<file path="src/rtl/ext_bus_bridge.sv">
// ext_bus_bridge
//   Bridges the CPU valid/ready memory port onto a multiplexed external
//   address/data bus (SRAM, latched peripherals). One 32-bit access runs as
//   NA address phases followed by NB data beats. Each data beat lasts
//   1+WAIT_CYC cycles. Reads are followed by TURN_CYC idle cycles so the pads
//   can turn around.
//
// Parameters
//   BUS_W    external bus width (8, 16 or 32)
//   ADDR_W   address bits driven on the bus (multiple of BUS_W, at most 32)
//   WAIT_CYC extra cycles per data beat (0..15)
//   TURN_CYC idle cycles after a read (0..3)
//
// Ports
//   clk, reset  clock; asynchronous active-high reset
//   valid/ready CPU request (held until ready) / one-cycle completion pulse
//   rw          1=write, 0=read
//   addri       word address
//   be          byte enables (be[i] = byte i)
//   dtw         write data
//   dtr         read data
//   din/dout    bus in from pads / bus out to pads
//   isout       pad output enable
//   ale         per-slice address latch strobes
//   oe, we      read / write strobes
//   lane_en     byte-lane enables for the current beat
//   beat        current beat index
//   wait_n      external wait (only when EXT_WAIT_EN is defined)
//
// Optional feature: define EXT_WAIT_EN to add wait_n. Driving wait_n low on
// the last cycle of a data beat stretches that beat.
module ext_bus_bridge #(
    parameter int unsigned BUS_W    = 16,
    parameter int unsigned ADDR_W   = 32,
    parameter int unsigned WAIT_CYC = 1,
    parameter int unsigned TURN_CYC = 1,
    localparam int unsigned NA = ADDR_W / BUS_W,
    localparam int unsigned NB = 32 / BUS_W,
    localparam int unsigned L  = BUS_W / 8,
    localparam int unsigned BW = (NB > 1) ? $clog2(NB) : 1
) (
    input  logic             clk,
    input  logic             reset,
    input  logic             valid,
    output logic             ready,
    input  logic             rw,
    input  logic [31:0]      addri,
    input  logic [3:0]       be,
    input  logic [31:0]      dtw,
    output logic [31:0]      dtr,
    input  logic [BUS_W-1:0] din,
    output logic [BUS_W-1:0] dout,
    output logic             isout,
    output logic [NA-1:0]    ale,
    output logic             oe,
    output logic             we,
    output logic [L-1:0]     lane_en,
    output logic [BW-1:0]    beat
`ifdef EXT_WAIT_EN
    ,
    input  logic             wait_n
`endif
);

    localparam int unsigned PW    = (NA > 1) ? $clog2(NA) : 1;
    localparam logic [3:0]  WLAST = 4'(WAIT_CYC);
    localparam logic [1:0]  TLAST = 2'(TURN_CYC - 1);

    typedef enum logic [2:0] {StIdle, StAddr, StData, StDone, StTurn} state_t;

    state_t            r_state;
    logic [ADDR_W-1:0] r_addr;
    logic              r_rw;
    logic [3:0]        r_be;
    logic [31:0]       r_dtw;
    logic [PW-1:0]     r_phase;
    logic [BW-1:0]     r_beat;
    logic [3:0]        r_wcnt;
    logic [1:0]        r_tcnt;

    logic              r_ready;
    logic              r_isout;
    logic [NA-1:0]     r_ale;
    logic              r_oe;
    logic              r_we;
    logic [L-1:0]      r_lane_en;
    logic [BUS_W-1:0]  r_dout;
    logic [31:0]       r_dtr;

    logic              w_go;
    logic              w_last;
    logic              w_load_beat;
    logic [PW-1:0]     w_phase_nxt;
    logic [BW-1:0]     w_nb;
    logic [L-1:0]      w_nb_lanes;
    logic [BUS_W-1:0]  w_nb_dout;
    logic [BUS_W-1:0]  w_rd_data;

`ifdef EXT_WAIT_EN
    assign w_go = wait_n;
`else
    assign w_go = 1'b1;
`endif

    assign w_last      = (r_wcnt == WLAST);
    assign w_phase_nxt = r_phase + PW'(1);

    // A new beat starts after the last address phase, or when a non-final beat ends.
    assign w_load_beat = ((r_state == StAddr) && (r_phase == PW'(NA - 1))) ||
                         ((r_state == StData) && w_last && w_go && (r_beat != BW'(NB - 1)));

    always_comb begin
        w_nb       = (r_state == StData) ? r_beat + BW'(1) : '0;
        w_nb_lanes = r_be[w_nb*L +: L];
        w_nb_dout  = r_dtw[w_nb*BUS_W +: BUS_W];
    end

    // Disabled lanes read back as zero.
    always_comb begin
        w_rd_data = '0;
        for (int i = 0; i < int'(L); i++) begin
            if (r_lane_en[i]) begin
                w_rd_data[i*8 +: 8] = din[i*8 +: 8];
            end
        end
    end

    always_ff @(posedge clk or posedge reset) begin
        if (reset) begin
            r_state   <= StIdle;
            r_addr    <= '0;
            r_rw      <= 1'b0;
            r_be      <= '0;
            r_dtw     <= '0;
            r_phase   <= '0;
            r_beat    <= '0;
            r_wcnt    <= '0;
            r_tcnt    <= '0;
            r_ready   <= 1'b0;
            r_isout   <= 1'b0;
            r_ale     <= '0;
            r_oe      <= 1'b0;
            r_we      <= 1'b0;
            r_lane_en <= '0;
            r_dout    <= '0;
            r_dtr     <= '0;
        end else begin
            r_ready <= 1'b0;
            unique case (r_state)
                StIdle: begin
                    if (valid) begin
                        r_state <= StAddr;
                        r_addr  <= addri[ADDR_W-1:0];
                        r_rw    <= rw;
                        r_be    <= be;
                        r_dtw   <= dtw;
                        r_phase <= '0;
                        r_ale   <= NA'(1);
                        r_isout <= 1'b1;
                        r_dout  <= addri[BUS_W-1:0];
                    end
                end
                StAddr: begin
                    if (r_phase == PW'(NA - 1)) begin
                        r_state <= StData;
                        r_ale   <= '0;
                    end else begin
                        r_phase <= w_phase_nxt;
                        r_ale   <= r_ale << 1;
                        r_dout  <= r_addr[w_phase_nxt*BUS_W +: BUS_W];
                    end
                end
                StData: begin
                    if (!w_last) begin
                        r_wcnt <= r_wcnt + 4'd1;
                    end else if (w_go) begin
                        if (!r_rw) begin
                            r_dtr[r_beat*BUS_W +: BUS_W] <= w_rd_data;
                        end
                        if (r_beat == BW'(NB - 1)) begin
                            r_state   <= StDone;
                            r_ready   <= 1'b1;
                            r_isout   <= 1'b0;
                            r_oe      <= 1'b0;
                            r_we      <= 1'b0;
                            r_lane_en <= '0;
                            r_dout    <= '0;
                            r_beat    <= '0;
                        end
                    end
                    // wait_n low on a last cycle: everything holds.
                end
                StDone: begin
                    r_tcnt  <= '0;
                    r_state <= (!r_rw && (TURN_CYC > 0)) ? StTurn : StIdle;
                end
                StTurn: begin
                    if (r_tcnt == TLAST) begin
                        r_state <= StIdle;
                    end else begin
                        r_tcnt <= r_tcnt + 2'd1;
                    end
                end
                default: r_state <= StIdle;
            endcase

            if (w_load_beat) begin
                r_beat    <= w_nb;
                r_wcnt    <= '0;
                r_lane_en <= w_nb_lanes;
                r_isout   <= r_rw;
                r_we      <= r_rw & (|w_nb_lanes);
                r_oe      <= ~r_rw & (|w_nb_lanes);
                r_dout    <= r_rw ? w_nb_dout : '0;
            end
        end
    end

    assign ready   = r_ready;
    assign isout   = r_isout;
    assign ale     = r_ale;
    assign oe      = r_oe;
    assign we      = r_we;
    assign lane_en = r_lane_en;
    assign beat    = r_beat;
    assign dout    = r_dout;
    assign dtr     = r_dtr;

endmodule

</file>
<file path="config.mk">
export PLATFORM = ihp-sg13g2
export DESIGN_NAME = ext_bus_bridge
export DESIGN_NICKNAME = d
export VERILOG_FILES = /design/src/rtl/ext_bus_bridge.sv
export SDC_FILE = /design/constraint.sdc
export NUM_CORES = 1
export LEC_CHECK = 0
export ABC_AREA = 0
export BUFFER_PORTS_ARGS = -buffer_cell sg13g2_buf_2
export CAP_MARGIN = 20
export CELL_PAD_IN_SITES_DETAIL_PLACEMENT = 0
export CELL_PAD_IN_SITES_GLOBAL_PLACEMENT = 1
export CORE_ASPECT_RATIO = 1.75
export CORE_MARGIN = 35
export CORE_UTILIZATION = 39
export DETAILED_ROUTE_END_ITERATION = 10
export GPL_ROUTABILITY_DRIVEN = 1
export PLACE_DENSITY_LB_ADDON = 0.1
export SYNTH_ARGS = -nofsm -noshare
export SYNTH_HDL_FRONTEND = slang
export SYNTH_SLANG_ARGS = --single-unit
</file>
<file path="constraint.sdc">
create_clock -name clk -period 2.35 [get_ports clk]
set_clock_uncertainty 0.05 [all_clocks]
set_input_delay 0.235 -clock clk [delete_from_list [all_inputs] [get_ports clk]]
set_output_delay 0.235 -clock clk [all_outputs]
set_load 0.02 [all_outputs]
</file>
<file path="ihp-sg13g2_excerpts/config.mk">
# Excerpt of ihp-sg13g2/config.mk
# The design's config.mk overrides what is set with ?=.
export DONT_USE_CELLS += \
sg13g2_lgcp_1 \
sg13g2_sighold \
sg13g2_slgcp_1 \
sg13g2_dfrbp_2
export MIN_ROUTING_LAYER    ?= Metal2
export MAX_ROUTING_LAYER    ?= Metal5
</file>
<file path="ihp-sg13g2_excerpts/tech.lef">
# Excerpt of ihp-sg13g2/lef/sg13g2_tech.lef
LAYER Metal1
  TYPE ROUTING ;
  DIRECTION HORIZONTAL ;
  PITCH 0.42 ;
  WIDTH 0.16 ;
END Metal1
LAYER Metal2
  TYPE ROUTING ;
  DIRECTION VERTICAL ;
  PITCH 0.48 ;
  WIDTH 0.20 ;
END Metal2
LAYER Metal3
  TYPE ROUTING ;
  DIRECTION HORIZONTAL ;
  PITCH 0.42 ;
  WIDTH 0.20 ;
END Metal3
LAYER Metal4
  TYPE ROUTING ;
  DIRECTION VERTICAL ;
  PITCH 0.48 ;
  WIDTH 0.20 ;
END Metal4
LAYER Metal5
  TYPE ROUTING ;
  DIRECTION HORIZONTAL ;
  PITCH 0.42 ;
  WIDTH 0.20 ;
END Metal5
# Excerpt of ihp-sg13g2/lef/sg13g2_stdcell.lef
SITE CoreSite
  CLASS CORE ;
  SIZE 0.48 BY 3.78 ;
END CoreSite
</file>
<file path="ihp-sg13g2_excerpts/setRC.tcl">
# Excerpt of ihp-sg13g2/setRC.tcl
# kohm/um and pF/um, for estimates until the routed wires are extracted.
set_layer_rc -layer Metal2 -resistance 2.53519E-03 -capacitance 1.69121E-04
set_layer_rc -layer Metal3 -resistance 1.54329E-03 -capacitance 1.82832E-04
set_layer_rc -layer Metal4 -resistance 6.31424E-04 -capacitance 1.66454E-04
set_layer_rc -layer Metal5 -resistance 6.84051E-04 -capacitance 8.57431E-05
set_wire_rc -signal -resistance 2.07259E-03 -capacitance 1.73072E-04
set_wire_rc -clock -resistance 2.48603E-03 -capacitance 1.44812E-04
</file>
<file path="ihp-sg13g2_excerpts/cells.lib">
/* Parts of the Liberty data used for synthesis and timing (excerpt, values as in the source).
   Cells: for some kinds of gate, the type with the most total area after synthesis of the first
   run. Some cells of the worst setup path after layout of the first run are included. Delay tables
   are given for some arcs of that path, cut to the rows and columns near its slews and loads. Where
   several tables fit an arc's edges, the slowest sets its delay; tables that set no delay on this
   path are left out. Everything else is left out. */
/* ihp-sg13g2/lib/sg13g2_stdcell_typ_1p20V_25C.lib */
library (sg13g2_stdcell_typ_1p20V_25C) {
  delay_model : table_lookup;
  capacitive_load_unit (1,pf);
  leakage_power_unit : "1pW";
  time_unit : "1ns";
  voltage_unit : "1V";
  input_threshold_pct_fall : 50;
  input_threshold_pct_rise : 50;
  nom_temperature : 25;
  nom_voltage : 1.2;
  output_threshold_pct_fall : 50;
  output_threshold_pct_rise : 50;
  slew_lower_threshold_pct_fall : 20;
  slew_lower_threshold_pct_rise : 20;
  slew_upper_threshold_pct_fall : 80;
  slew_upper_threshold_pct_rise : 80;
  operating_conditions (sg13g2_stdcell_typ_1p20V_25C) {
    process : 1;
    temperature : 25;
    voltage : 1.2;
  }
  lu_table_template (TIMING_DELAY_7x7ds1) {
    variable_1 : input_net_transition;
    variable_2 : total_output_net_capacitance;
  }
  cell (sg13g2_a22oi_1) {
    area : 10.8486;
    pin (Y) {
      direction : "output";
      function : "!((A1*A2)+(B1*B2))";
      max_capacitance : 0.3;
      timing () {
        related_pin : "B2";
        timing_sense : negative_unate;
        timing_type : combinational;
        when : "(A1 * !A2)";
        cell_rise (TIMING_DELAY_7x7ds1) {
          index_1 ("0.0186, 0.0966, 0.174");
          index_2 ("0.001, 0.0234");
          values ( \
            "0.0488768, 0.181292", \
            "0.0767183, 0.216653", \
            "0.0944001, 0.250369" \
          );
        }
      }
    }
    pin (A1) {
      direction : "input";
      capacitance : 0.00310361;
    }
    pin (A2) {
      direction : "input";
      capacitance : 0.00309569;
    }
    pin (B1) {
      direction : "input";
      capacitance : 0.00303787;
    }
    pin (B2) {
      direction : "input";
      capacitance : 0.00301539;
    }
  }
  cell (sg13g2_and2_1) {
    area : 9.072;
    pin (X) {
      direction : "output";
      function : "(A*B)";
      max_capacitance : 0.3;
      timing () {
        related_pin : "B";
        timing_sense : positive_unate;
        timing_type : combinational;
        cell_fall (TIMING_DELAY_7x7ds1) {
          index_1 ("0.0186, 0.0966");
          index_2 ("0.001, 0.0234, 0.039");
          values ( \
            "0.0614448, 0.117965, 0.153018", \
            "0.0973659, 0.155017, 0.190214" \
          );
        }
      }
    }
    pin (A) {
      direction : "input";
      capacitance : 0.00254256;
    }
    pin (B) {
      direction : "input";
      capacitance : 0.00253612;
    }
  }
  cell (sg13g2_buf_1) {
    area : 7.2576;
    pin (X) {
      direction : "output";
      function : "A";
      max_capacitance : 0.3;
      timing () {
        related_pin : "A";
        timing_sense : positive_unate;
        timing_type : combinational;
        cell_rise (TIMING_DELAY_7x7ds1) {
          index_1 ("0.0966, 0.174, 0.3294, 0.6408");
          index_2 ("0.0234, 0.039");
          values ( \
            "0.149228, 0.192875", \
            "0.170779, 0.214343", \
            "0.202704, 0.246186", \
            "0.249008, 0.292117" \
          );
        }
      }
    }
    pin (A) {
      direction : "input";
      capacitance : 0.00226339;
    }
  }
  cell (sg13g2_dfrbpq_1) {
    area : 48.9888;
    cell_leakage_power : 510.516;
    pin (Q) {
      direction : "output";
      function : "IQ";
      max_capacitance : 0.3;
    }
    pin (CLK) {
      direction : "input";
      capacitance : 0.00276968;
    }
    pin (D) {
      direction : "input";
      capacitance : 0.00141962;
    }
    pin (RESET_B) {
      direction : "input";
      capacitance : 0.00508666;
    }
    ff (IQ,IQN) {
      clear : "RESET_B'";
      clocked_on : "CLK";
      next_state : "D";
    }
  }
  cell (sg13g2_mux2_1) {
    area : 18.144;
    cell_leakage_power : 246.339;
    pin (X) {
      direction : "output";
      function : "(!S*A0)+(S*A1)";
      max_capacitance : 0.3;
    }
    pin (A0) {
      direction : "input";
      capacitance : 0.00278055;
    }
    pin (A1) {
      direction : "input";
      capacitance : 0.00288461;
    }
    pin (S) {
      direction : "input";
      capacitance : 0.00505031;
    }
  }
  cell (sg13g2_nand2_1) {
    area : 7.2576;
    cell_leakage_power : 81.2456;
    pin (Y) {
      direction : "output";
      function : "!(A*B)";
      max_capacitance : 0.3;
    }
    pin (A) {
      direction : "input";
      capacitance : 0.00288593;
    }
    pin (B) {
      direction : "input";
      capacitance : 0.00297812;
    }
  }
  cell (sg13g2_nor2b_1) {
    area : 9.072;
    pin (Y) {
      direction : "output";
      function : "!(A+!B_N)";
      max_capacitance : 0.3;
      timing () {
        related_pin : "B_N";
        timing_sense : positive_unate;
        timing_type : combinational;
        cell_fall (TIMING_DELAY_7x7ds1) {
          index_1 ("0.0186, 0.0966, 0.174");
          index_2 ("0.001, 0.0234");
          values ( \
            "0.0589287, 0.112919", \
            "0.0923238, 0.147495", \
            "0.113054, 0.169206" \
          );
        }
      }
    }
    pin (A) {
      direction : "input";
      capacitance : 0.00292348;
    }
    pin (B_N) {
      direction : "input";
      capacitance : 0.00226593;
    }
  }
  cell (sg13g2_o21ai_1) {
    area : 9.072;
    cell_leakage_power : 126.64;
    pin (Y) {
      direction : "output";
      function : "!((A1+A2)*B1)";
      max_capacitance : 0.3;
    }
    pin (A1) {
      direction : "input";
      capacitance : 0.00337155;
    }
    pin (A2) {
      direction : "input";
      capacitance : 0.0033406;
    }
    pin (B1) {
      direction : "input";
      capacitance : 0.00320963;
    }
  }
}
</file>
---- Cells and area after synthesis of the first run, for the excerpt's cell types ----
cells by type
  library cell                   number  area of all instances (µm²)
  dfrbpq_1                       120     5,878.7
  mux2_1                         56      1,016.1
  o21ai_1                        60      544.3
  nand2_1                        58      420.9
  a22oi_1                        34      368.9
  buf_1                          9       65.3
  and2_1                         7       63.5
  nor2b_1                        5       45.4
  types not in the excerpt (24)  154     1,533.2
  total                          503     9,936.2

---- Worst setup path after layout of the first run, arc by arc ----
Extracted parasitics: loads include the wires, and delays are computed at the effective capacitance, not at the whole load.
start of the path
  path kind ............................... flip-flop to flip-flop
  launch clock arrival .................... 0.3586 ns
arcs
  library cell  timing arc  edge in and out  wire delay to the input (ns)  input transition (ns)  output load (pF)  arc delay (ns)
  dfrbpq_1      CLK to Q    rise to fall     0.0000                        0.0228                 0.0236            0.2114
  nor2b_1       B_N to Y    fall to fall     0.0002                        0.0781                 0.0064            0.0975
  and2_1        B to X      fall to fall     0.0000                        0.0345                 0.0189            0.1140
  buf_1         A to X      fall to fall     0.0001                        0.0674                 0.0270            0.1371
  a221oi_1      B1 to Y     fall to rise     0.0003                        0.0899                 0.0258            0.3443
  buf_1         A to X      rise to rise     0.0006                        0.3742                 0.0307            0.2294
  buf_1         A to X      rise to rise     0.0005                        0.1326                 0.0311            0.1805
  a21oi_1       B1 to Y     rise to fall     0.0006                        0.1330                 0.0038            0.0602
  a22oi_1       B2 to Y     fall to rise     0.0000                        0.0652                 0.0042            0.0853
end of the path
  arrival ................................. 1.8208 ns
  data required time ...................... 2.5303 ns
  path slack .............................. 0.7096 ns

==> results of run 1 <==
## worst max path at each step
| stage | start | end | slack (ns) | cells after the start |
|---|---|---|---|---|
| floorplan | reset | ale[0]$_DFFE_PP0P_ | 0.80 | 1 |
| detailed placement | r_wcnt[0]$_DFFE_PP0P_ | dout[6]$_DFFE_PP0P_ | 0.73 | 8 |
| global route | r_state[1]$_DFFE_PP0P_ | dtr[22]$_DFFE_PP0P_ | 0.56 | 6 |
| CTS | r_wcnt[0]$_DFFE_PP0P_ | dout[6]$_DFFE_PP0P_ | 0.73 | 8 |
| finish | r_wcnt[0]$_DFFE_PP0P_ | dout[6]$_DFFE_PP0P_ | 0.71 | 8 |
| global placement | r_wcnt[0]$_DFFE_PP0P_ | dout[6]$_DFFE_PP0P_ | 0.75 | 8 |
## power by group through the flow
stage	clock network (W)	logic, W	registers, W
2_1_floorplan	0	0.00150	0.00462
3_3_place_gp	0	0.00238	0.00447
3_5_place_dp	0	0.00240	0.00448
4_1_cts	0.00285	0.00246	0.00447
5_1_grt	0.00296	0.00269	0.00454
6_report	0.00281	0.00242	0.00444
## cell families after synthesis
kind of cell | count (synthesis) | synth area share
buffers and inverters | 76 | 0.07414
flip-flops | 120 | 0.5916
XOR/XNOR | 2 | 0.002922
multiplexers | 56 | 0.1023
AO/OA/AOI/OAI | 121 | 0.1193
AND/OR/NAND/NOR | 128 | 0.1097
## stage by stage
stage               utilization  hold slack [ns]  instance area, µm²  setup WS (ns)  cells
finish                   0.5429          0.01749               13600         0.7095    783
global route             0.5429        0.0006211               13600         0.5583    783
CTS                      0.5416        0.0003614               13570         0.7289    781
detailed placement       0.4466           0.2263               11190         0.7322    673
global placement         0.4466           0.2215               11190         0.7541    673
floorplan                     -           0.2367                9939         0.8047    503
## critical path: cells and delay by family, from the launching register on
kind | cells | cell delay (ns)
buffers and inverters | 3 | 0.55
and+or+nand+nor | 2 | 0.21
DFF | 1 | 0.21
AOI/OAI and AO/OA | 3 | 0.49
## sequential cells by signal, summed over array words and instances, names as in the netlist
register and cells:
dtr 32, r_dtw 32, dout 16, r_addr 16, r_be 4, r_wcnt 4, r_state 3, ale 2
lane_en 2, r_tcnt 2, beat 1, isout 1, oe 1, r_phase 1, r_rw 1, ready 1
we 1
## Yosys cell counts, drive strengths merged
cell type and n:
dfrbpq 120, and3 1, a22oi 34, xor2 2, a21o 3, mux2 56
and4 1, inv 38, nand2b 17, o21ai 60, nor2 6, and2 7
nand2 59, nor2b 7, a21oi 22, nand3b 3, a221oi 2, buf 38
or2 4, nand4 2, or3 1, nand3 20
## per-layer routing
metal / GRT usage / part of all wire / vias to the layer above
Metal2: 0.1417 / 0.52 / 1984
Metal5: 0 / 0 / -
Metal3: 0.09814 / 0.47 / 31
Metal4: 0 / 0.013 / 0
Metal1: - / - / 2375
## placed cells by master, fill, tap and decap left out, types with 2 or more instances in the layout
cell type / instances
nor2b_2: 2
or2_1: 2
dlygate4sd3_1: 53
nand4_1: 2
nand3b_1: 3
buf_2: 146
inv_1: 44
buf_1: 62
o21ai_1: 60
dfrbpq_1: 120
a21o_1: 3
nand2b_1: 17
a21oi_1: 21
a221oi_1: 2
nor2_1: 5
inv_2: 2
xor2_1: 2
and2_1: 7
nor2b_1: 5
nand2_1: 58
buf_16: 16
or2_2: 2
a22oi_1: 34
mux2_1: 56
buf_8: 33
nand3_1: 20
## final cells by class
type	instances	area, µm²	share of cell area
Sequential cell	120	5879	0.4323
Multi-Input combinational cell	307	3322	0.2443
Timing Repair Buffer	261	2640	0.1941
Clock buffer	49	1504	0.1106
Inverter	38	210.5	0.01548
Clock inverter	8	43.55	0.003202
## repair_timing
action	CTS	global route
setup endpoints to repair	0	0
hold buffers	51	2
hold endpoints to repair	55	2
==> out/qor.tcl, run 1 <==
set qor(crit-reg2reg-launch) {r_wcnt[0]$_DFFE_PP0P_}
set qor(hold_path_depth) 2
set qor(max-cap-violations) 0
set qor(cts_made_buffers) 49
set qor(via_count_of_the_first_global_routing_pass) 4817
set qor(switching_share) 0.2534
set qor(reg2regPathDepth) 8
set qor(gp_congestion) 0.5256
set qor(r2r_slack_ns) 0.71
set qor(status) {complete, but fails checks}
set qor(clkPwrFrac) 0.291
set qor(cts_max_path_buffers) 3
set qor(setup_total_negative_slack_ns) 0
set qor(syn_avg_cell_area_um2) 19.76
set qor(final_min_period_over_clock_period) 0.6981
set qor(crit_path_end_kind) {flip-flop}
set qor(seq_area_frac_synth) 0.5916
set qor(buffer_ports.inserted) 144
set qor(drt_first_pass_iters) 4
set qor(num-nets-final) 865
set qor(syn_to_final_growth_pct) 36.84
set qor(htree_levels) 5
set qor(pin_count) 145
set qor(routed_wl_mm) 23.97
set qor(routedWlPerCell_um) 30.62
set qor(remaining_drc_errors) 0
set qor(power_w) 0.009672
set qor(drt_iter0_markers) 158
set qor(grt_first_pass_wirelength_mm) 35.37
set qor(path_max_fanout) 8
set qor(cp-start-kind) {flip-flop}
set qor(detailroute.via_count) 4390
set qor(worst_hold_path.endpoint) {r_addr[25]$_DFFE_PP0P_}
set qor(clock.fmax_mhz) 609.6
set qor(worst-slew-pin-transition_ns) 0.4130
set qor(routed_via_density) 5.607
set qor(clock_sinks) 120
set qor(clkLatencyLatePin_ns) 0.37
set qor(drive_gt1_frac) 0.2618
set qor(critPathKind) {flip-flop to flip-flop}
set qor(routedLengthmetal2_mm) 12.51
set qor(yosysTopAreaCellShare) 0.5916
set qor(p_leak_nw) 828.1
set qor(cts_tree) {built}
set qor(master_cell_of_the_clock_root_buffer) {buf_8}
set qor(critical-path-top-cell-by-count) {buf_1}
set qor(cellPowerDensity_nw_per_um2) 711.2
set qor(detailed_place_hpwl_mm) 19.07
set qor(fp.dieW_um) 190.7
set qor(cell_with_the_biggest_individual_delay_on_the_critical_path) {a221oi_1}
set qor(hold_violations) 0
set qor(maximum_number_of_pins_on_one_net_before_global_route_repair) 17
set qor(yosys.cell_types.count) 32
set qor(crit_required_ns) 2.53
set qor(critical_path.cell_chain) {nor2b_1, and2_1, buf_1, a221oi_1, buf_1, buf_1, a21oi_1, a22oi_1}
set qor(power_frac_comb) 0.250
set qor(post-cts-setup-buffers) 0
set qor(cp.arrival_ns) 1.82
set qor(reg2reg_to) {dout[6]$_DFFE_PP0P_}
set qor(yosys_register_bits) 120
set qor(synth.yosys.warnings) 1
set qor(drv_fanout) 1
set qor(initial_core_util) 0.3967
set qor(antenna_found_initial) 0
set qor(hold_path_class) {input port to flip-flop}
set qor(max_slew_margin) 0.8353
set qor(detail-route-antenna-nets) 0
set qor(synthesis.nets) 591
set qor(netSwitchingPower_w) 0.002451
set qor(clk_pin_slew_worst_paths_ns) 0.02
set qor(min_from) {addri[25]}
set qor(report.final.setup_viol) 0
set qor(synthesis.area_um2) 9937
set qor(gr-total-overflow) 0
set qor(filler_cell_count) 1366
set qor(rows) 55
set qor(grt_setup_unrepaired) {no}
set qor(metal3_length_mm) 11.15
set qor(core_area_um2) 25050
set qor(groute.usage.overall) 0.05900
set qor(n_tap_cell) 0
set qor(syn_inst) 503
set qor(postCtsResizedCells) 0
set qor(final.min_clock_period_ns) 1.640
set qor(failing_checks) {max-fanout violations}
set qor(wl_metal4_um) 304
set qor(cpPeakStageDelay_ns) 0.34
set qor(worst_vdd_rail_ir_drop_v) 0.01589
set qor(dieHeight_um) 281.2
set qor(netlist_top_cells_area) {dfrbpq_1 (59%), mux2_1 (10%), o21ai_1 (5.5%)}
set qor(antenna_cells_inserted) 0
set qor(share_seq_of_total_power) 0.460
set qor(power_report.internal_total_w) 0.007220
set qor(synth_top_cell_by_area) {dfrbpq_1}
set qor(die_area_um2) 53610
set qor(timing_max_transition_violations_final) 0
Note: power is estimated with default switching activity, not from simulation.
==> inputs of run 2 (changes only) <==
==> constraint.sdc (replaced) <==
create_clock -name clk -period 1.3 [get_ports clk]
set_clock_uncertainty 0.05 [all_clocks]
set_input_delay 0.13 -clock clk [delete_from_list [all_inputs] [get_ports clk]]
set_output_delay 0.13 -clock clk [all_outputs]
set_load 0.02 [all_outputs]
==> run 2 against run 1 <==
Net effect:
- critical path type unchanged
- largest cell class unchanged
- non-clock buffer count rose by 34
- fmax rose by 34%
- sequential power rose by 81%
- register-to-register slack got worse by 0.63 ns
- largest power group unchanged
- the flow still finishes with violations (max-fanout violations)
- die area did not move
- clock power rose by 80%
- highest routed layer unchanged
==> out/qor.tcl, run 2 (synthesis gave the netlist of run 1 again) <==
set qor(detail-route-antenna-nets) 0
set qor(worst-slew-pin-transition_ns) 0.2340
set qor(hold_path_class) {input port to flip-flop}
set qor(mostFrequentLayoutCells) {buf_2 (159), dfrbpq_1 (119), dlygate4sd3_1 (71)}
set qor(grt_first_pass_wirelength_mm) 35.24
set qor(grt_setup_unrepaired) {no}
set qor(cts_tree) {built}
set qor(routedWlPerCell_um) 29.79
set qor(clock.fmax_mhz) 819.7
set qor(drv_fanout) 1
set qor(dp.cells) 688
set qor(crit_path_end_kind) {flip-flop}
set qor(antenna_found_initial) 0
set qor(cts_made_buffers) 49
set qor(final.min_clock_period_ns) 1.220
set qor(final_cell_count_no_fill) 817
set qor(layout_commonest_cell) {buf_2}
set qor(syn_to_final_growth_pct) 42.98
set qor(power_report.internal_total_w) 0.01336
set qor(remaining_drc_errors) 0
set qor(cell_with_the_biggest_individual_delay_on_the_critical_path) {dfrbpq_1}
set qor(cp.arrival_ns) 1.41
set qor(crit_required_ns) 1.49
set qor(clkLatencyLatePin_ns) 0.37
set qor(cellPowerDensity_nw_per_um2) 1257
set qor(hold_path_depth) 5
set qor(cpPeakStageDelay_ns) 0.21
set qor(drt_iter0_markers) 168
set qor(failing_checks) {max-fanout violations}
set qor(netSwitchingPower_w) 0.004498
set qor(final_min_period_over_clock_period) 0.9384
set qor(antenna_cells_inserted) 0
set qor(critical_path.cell_chain) {nor2_2, and2_1, buf_8, buf_8, buf_2, mux2_1}
set qor(clkPwrFrac) 0.284
set qor(switching_share) 0.2519
set qor(rows) 55
set qor(worst_vdd_rail_ir_drop_v) 0.01439
set qor(cp-start-kind) {flip-flop}
set qor(cts_max_path_buffers) 3
set qor(status) {complete, but fails checks}
set qor(power_w) 0.01786
set qor(timing_max_transition_violations_final) 0
set qor(p_leak_nw) 804.2
set qor(reg2regPathDepth) 6
set qor(routed_via_density) 5.532
set qor(n_tap_cell) 0
set qor(routed_wl_mm) 24.34
set qor(pin_count) 145
set qor(initial_core_util) 0.3967
set qor(detailed_place_hpwl_mm) 19.14
set qor(maximum_number_of_pins_on_one_net_before_global_route_repair) 17
set qor(detailroute.via_count) 4520
set qor(hold_violations) 0
set qor(die_area_um2) 53610
set qor(clk_pin_slew_worst_paths_ns) 0.02
set qor(drive_gt1_frac) 0.2815
set qor(setup_total_negative_slack_ns) 0
set qor(gp_congestion) 0.5376
set qor(max_slew_margin) 0.9067
set qor(path_max_fanout) 8
set qor(clock_sinks) 120
set qor(core_area_um2) 25050
set qor(critical-path-top-cell-by-count) {buf_8}
set qor(fp.dieW_um) 190.7
set qor(dieHeight_um) 281.2
set qor(share_seq_of_total_power) 0.450
set qor(drt_first_pass_iters) 4
set qor(num-nets-final) 899
set qor(critPathKind) {flip-flop to flip-flop}
set qor(master_cell_of_the_clock_root_buffer) {buf_8}
set qor(groute.usage.overall) 0.05913
set qor(report.final.setup_viol) 0
set qor(via_count_of_the_first_global_routing_pass) 4747
set qor(buffer_ports.inserted) 144
set qor(htree_levels) 5
set qor(power_frac_comb) 0.266
set qor(gr-total-overflow) 0
set qor(max-cap-violations) 0
## run 2: cell types whose count changed in the layout (fill, tap and decap cells not counted)
cell,before,now
inv_4,0,1
dfrbpq_1,120,119
dfrbpq_2,0,1
buf_1,62,54
dlygate4sd3_1,53,71
buf_8,33,43
inv_2,2,1
buf_4,0,1
buf_2,146,159
## run 2: metal layers
layer	up-vias	wire length, µm	GRT usage
Metal2	1985	13040	0.1466
Metal3	79	10940	0.09466
Metal5	-	0	0
Metal4	0	359	0
Metal1	2456	-	-
## run 2: what timing repair did
item / 4_1_cts / 5_1_grt
resized for setup: 0 / 6
endpoints found under the hold margin: 87 / 1
setup endpoints to repair: 0 / 30
hold buffers: 70 / 1
setup buffers: 0 / 1
## run 2: cell type report
class                           instances  area, µm²
Clock buffer                           49       1504
Clock inverter                          8      43.55
Fill cell                            1326      10840
Inverter                               38      214.1
Multi-Input combinational cell        307       3322
Sequential cell                       120       5880
Timing Repair Buffer                  295       3244
## run 2: worst max-delay path, delay by kind of cell (launching register included)
kind	cells	cell delay, ns
DFF	1	0.21
and+or+nand+nor	2	0.29
buffers and inverters	3	0.35
muxes	1	0.19
## run 2: through the flow
stage	hold slack (ns)	worst slack [ns]	utilization	instance area, µm²
after floorplan	0.1756	0.1386	-	9943
after global placement	0.2218	0.07502	0.4585	11480
after detailed placement	0.2245	0.04177	0.4585	11480
after CTS	0.01400	0.008197	0.5659	14170
after global routing	0.02227	0.0004380	0.5673	14210
final	0.02841	0.08010	0.5673	14210
## run 2: path summary, 6_finish.rpt
kind	startpoint	end	slack (ns)
worst max register to register	r_state[2]$_DFFE_PP0P_	r_addr[16]$_DFFE_PP0P_	0.08
worst min register to register	dtr[10]$_DFFE_PP0P_	dtr[10]$_DFFE_PP0P_	0.23
worst max-delay path	r_state[2]$_DFFE_PP0P_	r_addr[16]$_DFFE_PP0P_	0.08
worst min-delay path	addri[2]	dout[2]$_DFFE_PP0P_	0.03
min in group asynchronous	reset	r_dtw[25]$_DFFE_PP0P_	0.33
max in group asynchronous	reset	dtr[25]$_DFFE_PP0P_	0.39
## run 2: power groups by stage
stage               logic, W  clock network (W)  registers (W)
detailed placement   0.00466                  0        0.00809
global route         0.00524            0.00533        0.00821
global placement     0.00460                  0        0.00808
floorplan            0.00271                  0        0.00833
finish               0.00475            0.00506        0.00804
CTS                  0.00482            0.00513        0.00807
==> inputs of run 3 (changes only) <==
--- a/config.mk
+++ b/config.mk
@@ -5,17 +5,18 @@
 export SDC_FILE = /design/constraint.sdc
 export NUM_CORES = 1
 export LEC_CHECK = 0
-export ABC_AREA = 0
+export ABC_AREA = 1
 export BUFFER_PORTS_ARGS = -buffer_cell sg13g2_buf_2
 export CAP_MARGIN = 20
 export CELL_PAD_IN_SITES_DETAIL_PLACEMENT = 0
 export CELL_PAD_IN_SITES_GLOBAL_PLACEMENT = 1
 export CORE_ASPECT_RATIO = 1.75
 export CORE_MARGIN = 35
-export CORE_UTILIZATION = 39
+export CORE_UTILIZATION = 38
 export DETAILED_ROUTE_END_ITERATION = 10
 export GPL_ROUTABILITY_DRIVEN = 1
 export PLACE_DENSITY_LB_ADDON = 0.1
 export SYNTH_ARGS = -nofsm -noshare
 export SYNTH_HDL_FRONTEND = slang
 export SYNTH_SLANG_ARGS = --single-unit
+export TNS_END_PERCENT = 50
==> run 3 against run 2 <==
Net effect:
- the flow still finishes with violations (max-fanout violations)
- routed wire length grew 6.6%
- final cell count grew 8.7%
- critical path depth grew 2
- cell area grew 3.1%
- utilization grew 1.1 points
- die area grew 1.7%
==> out/qor.tcl, run 3 <==
set qor(global_route.peak_usage_layer) {Metal2}
set qor(syn_avg_cell_area_um2) 18.14
set qor(drive_gt1_frac) 0.2962
set qor(path_max_fanout) 8
set qor(hold_path_class) {input port to flip-flop}
set qor(crit_start) {r_state[2]$_DFFE_PP0P_}
set qor(detailroute.via_count) 4795
set qor(clock.fmax_mhz) 800.3
set qor(final_cell_count_no_fill) 888
set qor(power_frac_comb) 0.295
set qor(crit-reg2reg-launch) {r_state[2]$_DFFE_PP0P_}
set qor(metal3_length_mm) 11.50
set qor(p_leak_nw) 800.2
set qor(netSwitchingPower_w) 0.005029
set qor(filler_cell_count) 1340
set qor(crit_required_ns) 1.48
set qor(n_tap_cell) 0
set qor(pin_count) 145
set qor(synthesis.nets) 635
set qor(cp-start-kind) {flip-flop}
set qor(synth.yosys.warnings) 1
set qor(clkLatencyLatePin_ns) 0.36
set qor(buffer_ports.inserted) 144
set qor(cp.arrival_ns) 1.42
set qor(synth_top_cell_by_area) {dfrbpq_1}
set qor(htree_levels) 5
set qor(routed_wl_mm) 25.95
set qor(clkPwrFrac) 0.270
set qor(mostFrequentLayoutCells) {buf_2 (162), nand2_1 (133), dfrbpq_1 (117)}
set qor(drv_fanout) 1
set qor(synth.top_cells.by_count) {nand2_1 (136), dfrbpq_1 (120), o21ai_1 (59)}
set qor(via_count_of_the_first_global_routing_pass) 5004
set qor(max_slew_margin) 0.9044
set qor(min_from) {addri[15]}
set qor(clock_sinks) 120
set qor(core_area_um2) 25350
set qor(worst-slew-pin-transition_ns) 0.2397
set qor(antenna_found_initial) 0
set qor(fp.dieW_um) 192.1
set qor(gr-total-overflow) 0
set qor(clk_pin_slew_worst_paths_ns) 0.03
set qor(syn_inst) 547
set qor(maximum_number_of_pins_on_one_net_before_global_route_repair) 17
set qor(power_report.internal_total_w) 0.01383
set qor(worst_vdd_rail_ir_drop_v) 0.01769
set qor(routedWlPerCell_um) 29.22
set qor(yosys_register_bits) 120
set qor(routedLengthmetal2_mm) 14.03
set qor(cellPowerDensity_nw_per_um2) 1287
set qor(hold_violations) 0
set qor(cts_max_path_buffers) 3
set qor(r2r_slack_ns) 0.05
set qor(final.min_clock_period_ns) 1.249
set qor(power_w) 0.01886
set qor(grt_setup_unrepaired) {yes}
set qor(cts_made_buffers) 49
set qor(max-cap-violations) 0
set qor(num-nets-final) 970
set qor(routed_via_density) 5.400
set qor(yosysTopAreaCellShare) 0.5925
set qor(initial_core_util) 0.3914
set qor(rows) 55
set qor(metal4_usage) 0.0007139
set qor(wl_metal4_um) 410
set qor(dp.cells) 740
set qor(use_metal3) 0.09799
set qor(status) {complete, but fails checks}
set qor(groute.usage.overall) 0.06220
set qor(cts_tree) {built}
set qor(synthesis.area_um2) 9921
set qor(crit_path_end_kind) {flip-flop}
set qor(layout_commonest_cell) {buf_2}
set qor(grt_first_pass_wirelength_mm) 37.22
set qor(detail-route-antenna-nets) 0
set qor(die_area_um2) 54520
set qor(drt_iter0_markers) 224
set qor(timing_max_transition_violations_final) 0
set qor(routing_usage_on_metal2) 0.1556
set qor(seq_area_frac_synth) 0.5925
set qor(drt_first_pass_iters) 4
set qor(remaining_drc_errors) 0
set qor(gp_congestion) 0.5435
set qor(report.final.setup_viol) 0
set qor(dieHeight_um) 283.8
set qor(share_seq_of_total_power) 0.435
set qor(syn_to_final_growth_pct) 47.64
set qor(yosys.cell_types.count) 24
set qor(detailed_place_hpwl_mm) 20.65
set qor(failing_checks) {max-fanout violations}
set qor(final_min_period_over_clock_period) 0.9611
set qor(master_cell_of_the_clock_root_buffer) {buf_8}
set qor(netlist_top_cells_area) {dfrbpq_1 (59%), nand2_1 (9.9%), mux2_1 (9.5%)}
set qor(critPathKind) {flip-flop to flip-flop}
set qor(switching_share) 0.2667
set qor(yosys.cell_count.top_type) {nand2_1}
set qor(antenna_cells_inserted) 0
set qor(synth_flop_cell) {dfrbpq_1}
==> run 3: changes by cell type after synthesis, moves of 6 or more <==
| cell | previous run | this run |
|---|---|---|
| nand2_1 | 58 | 136 |
| a22oi_1 | 34 | 0 |
| nor2_1 | 5 | 41 |
| and2_1 | 7 | 0 |
| nand2b_1 | 17 | 3 |
| nor3_1 | 0 | 6 |
| nand2_2 | 1 | 11 |
| buf_4 | 14 | 7 |
==> run 3: worst max-delay path: stages (launching register included) <==
cell,delay (ns)
dfrbpq_2,0.21
nor2_2,0.11
nand2_2,0.08
nor2_2,0.11
nand2_2,0.08
nand2_2,0.06
buf_8,0.09
nand3_1,0.20
a21oi_1,0.12
==> run 3: path summary, 6_finish.rpt <==
check	to	cells past startpoint
worst max-delay path	dout[3]$_DFFE_PP0P_	8
worst min-delay path	dout[15]$_DFFE_PP0P_	5
worst max register to register	dout[3]$_DFFE_PP0P_	8
worst min register to register	dtr[5]$_DFFE_PP0P_	2
max in group asynchronous	dout[1]$_DFFE_PP0P_	6
min in group asynchronous	oe$_DFFE_PP0P_	3
==> run 3: cell families after synthesis <==
family,count (synthesis),synth area share
mux,52,0.09510
flops,120,0.5925
compound gates,80,0.07388
buf+inv,65,0.05614
simple gates,229,0.1809
xor+xnor,1,0.001463
==> run 3: power groups by stage <==
| stage | sequential (W) | clock, W | combinational [W] |
|---|---|---|---|
| finish | 0.00820 | 0.00508 | 0.00557 |
| global route | 0.00838 | 0.00531 | 0.00614 |
| CTS | 0.00823 | 0.00513 | 0.00534 |
| detailed placement | 0.00825 | 0 | 0.00512 |
| global placement | 0.00824 | 0 | 0.00504 |
| floorplan | 0.00845 | 0 | 0.00285 |
==> run 3: final cells by class <==
type                            instances  area [µm²]  area share
Inverter                               37       226.8     0.01548
Clock inverter                          8       43.55    0.002973
Timing Repair Buffer                  312        3485      0.2380
Sequential cell                       120        5884      0.4017
Clock buffer                           49        1504      0.1027
Multi-Input combinational cell        362        3504      0.2392
==> run 3: layer usage <==
metal / up-vias / share of wire
Metal5: - / 0.00058
Metal3: 61 / 0.44
Metal1: 2571 / -
Metal2: 2161 / 0.54
Metal4: 2 / 0.016
==> run 3: what timing repair did <==
item / in CTS / in global routing
hold buffers: 70 / 0
pin swaps: 1 / 12
endpoints found under the setup margin: 9 / 89
gates resized for setup: 1 / 30
setup buffers: 6 / 15
endpoints found under the hold margin: 87 / 0
==> run 3: through the flow <==
stage | area [µm²] | setup slack [ns] | hold slack (ns) | setup TNS (ns) | util
2_1_floorplan | 9927 | 0.1903 | 0.1794 | 0 | -
3_3_place_gp | 11640 | -0.05765 | 0.2277 | -0.1627 | 0.4592
3_5_place_dp | 11650 | -0.09691 | 0.2313 | -0.3922 | 0.4595
4_1_cts | 14390 | -0.006971 | 0.007556 | -0.01384 | 0.5676
5_1_grt | 14650 | -0.02801 | 0.009565 | -0.1076 | 0.5779
6_report | 14650 | 0.05052 | 0.02573 | 0 | 0.5779
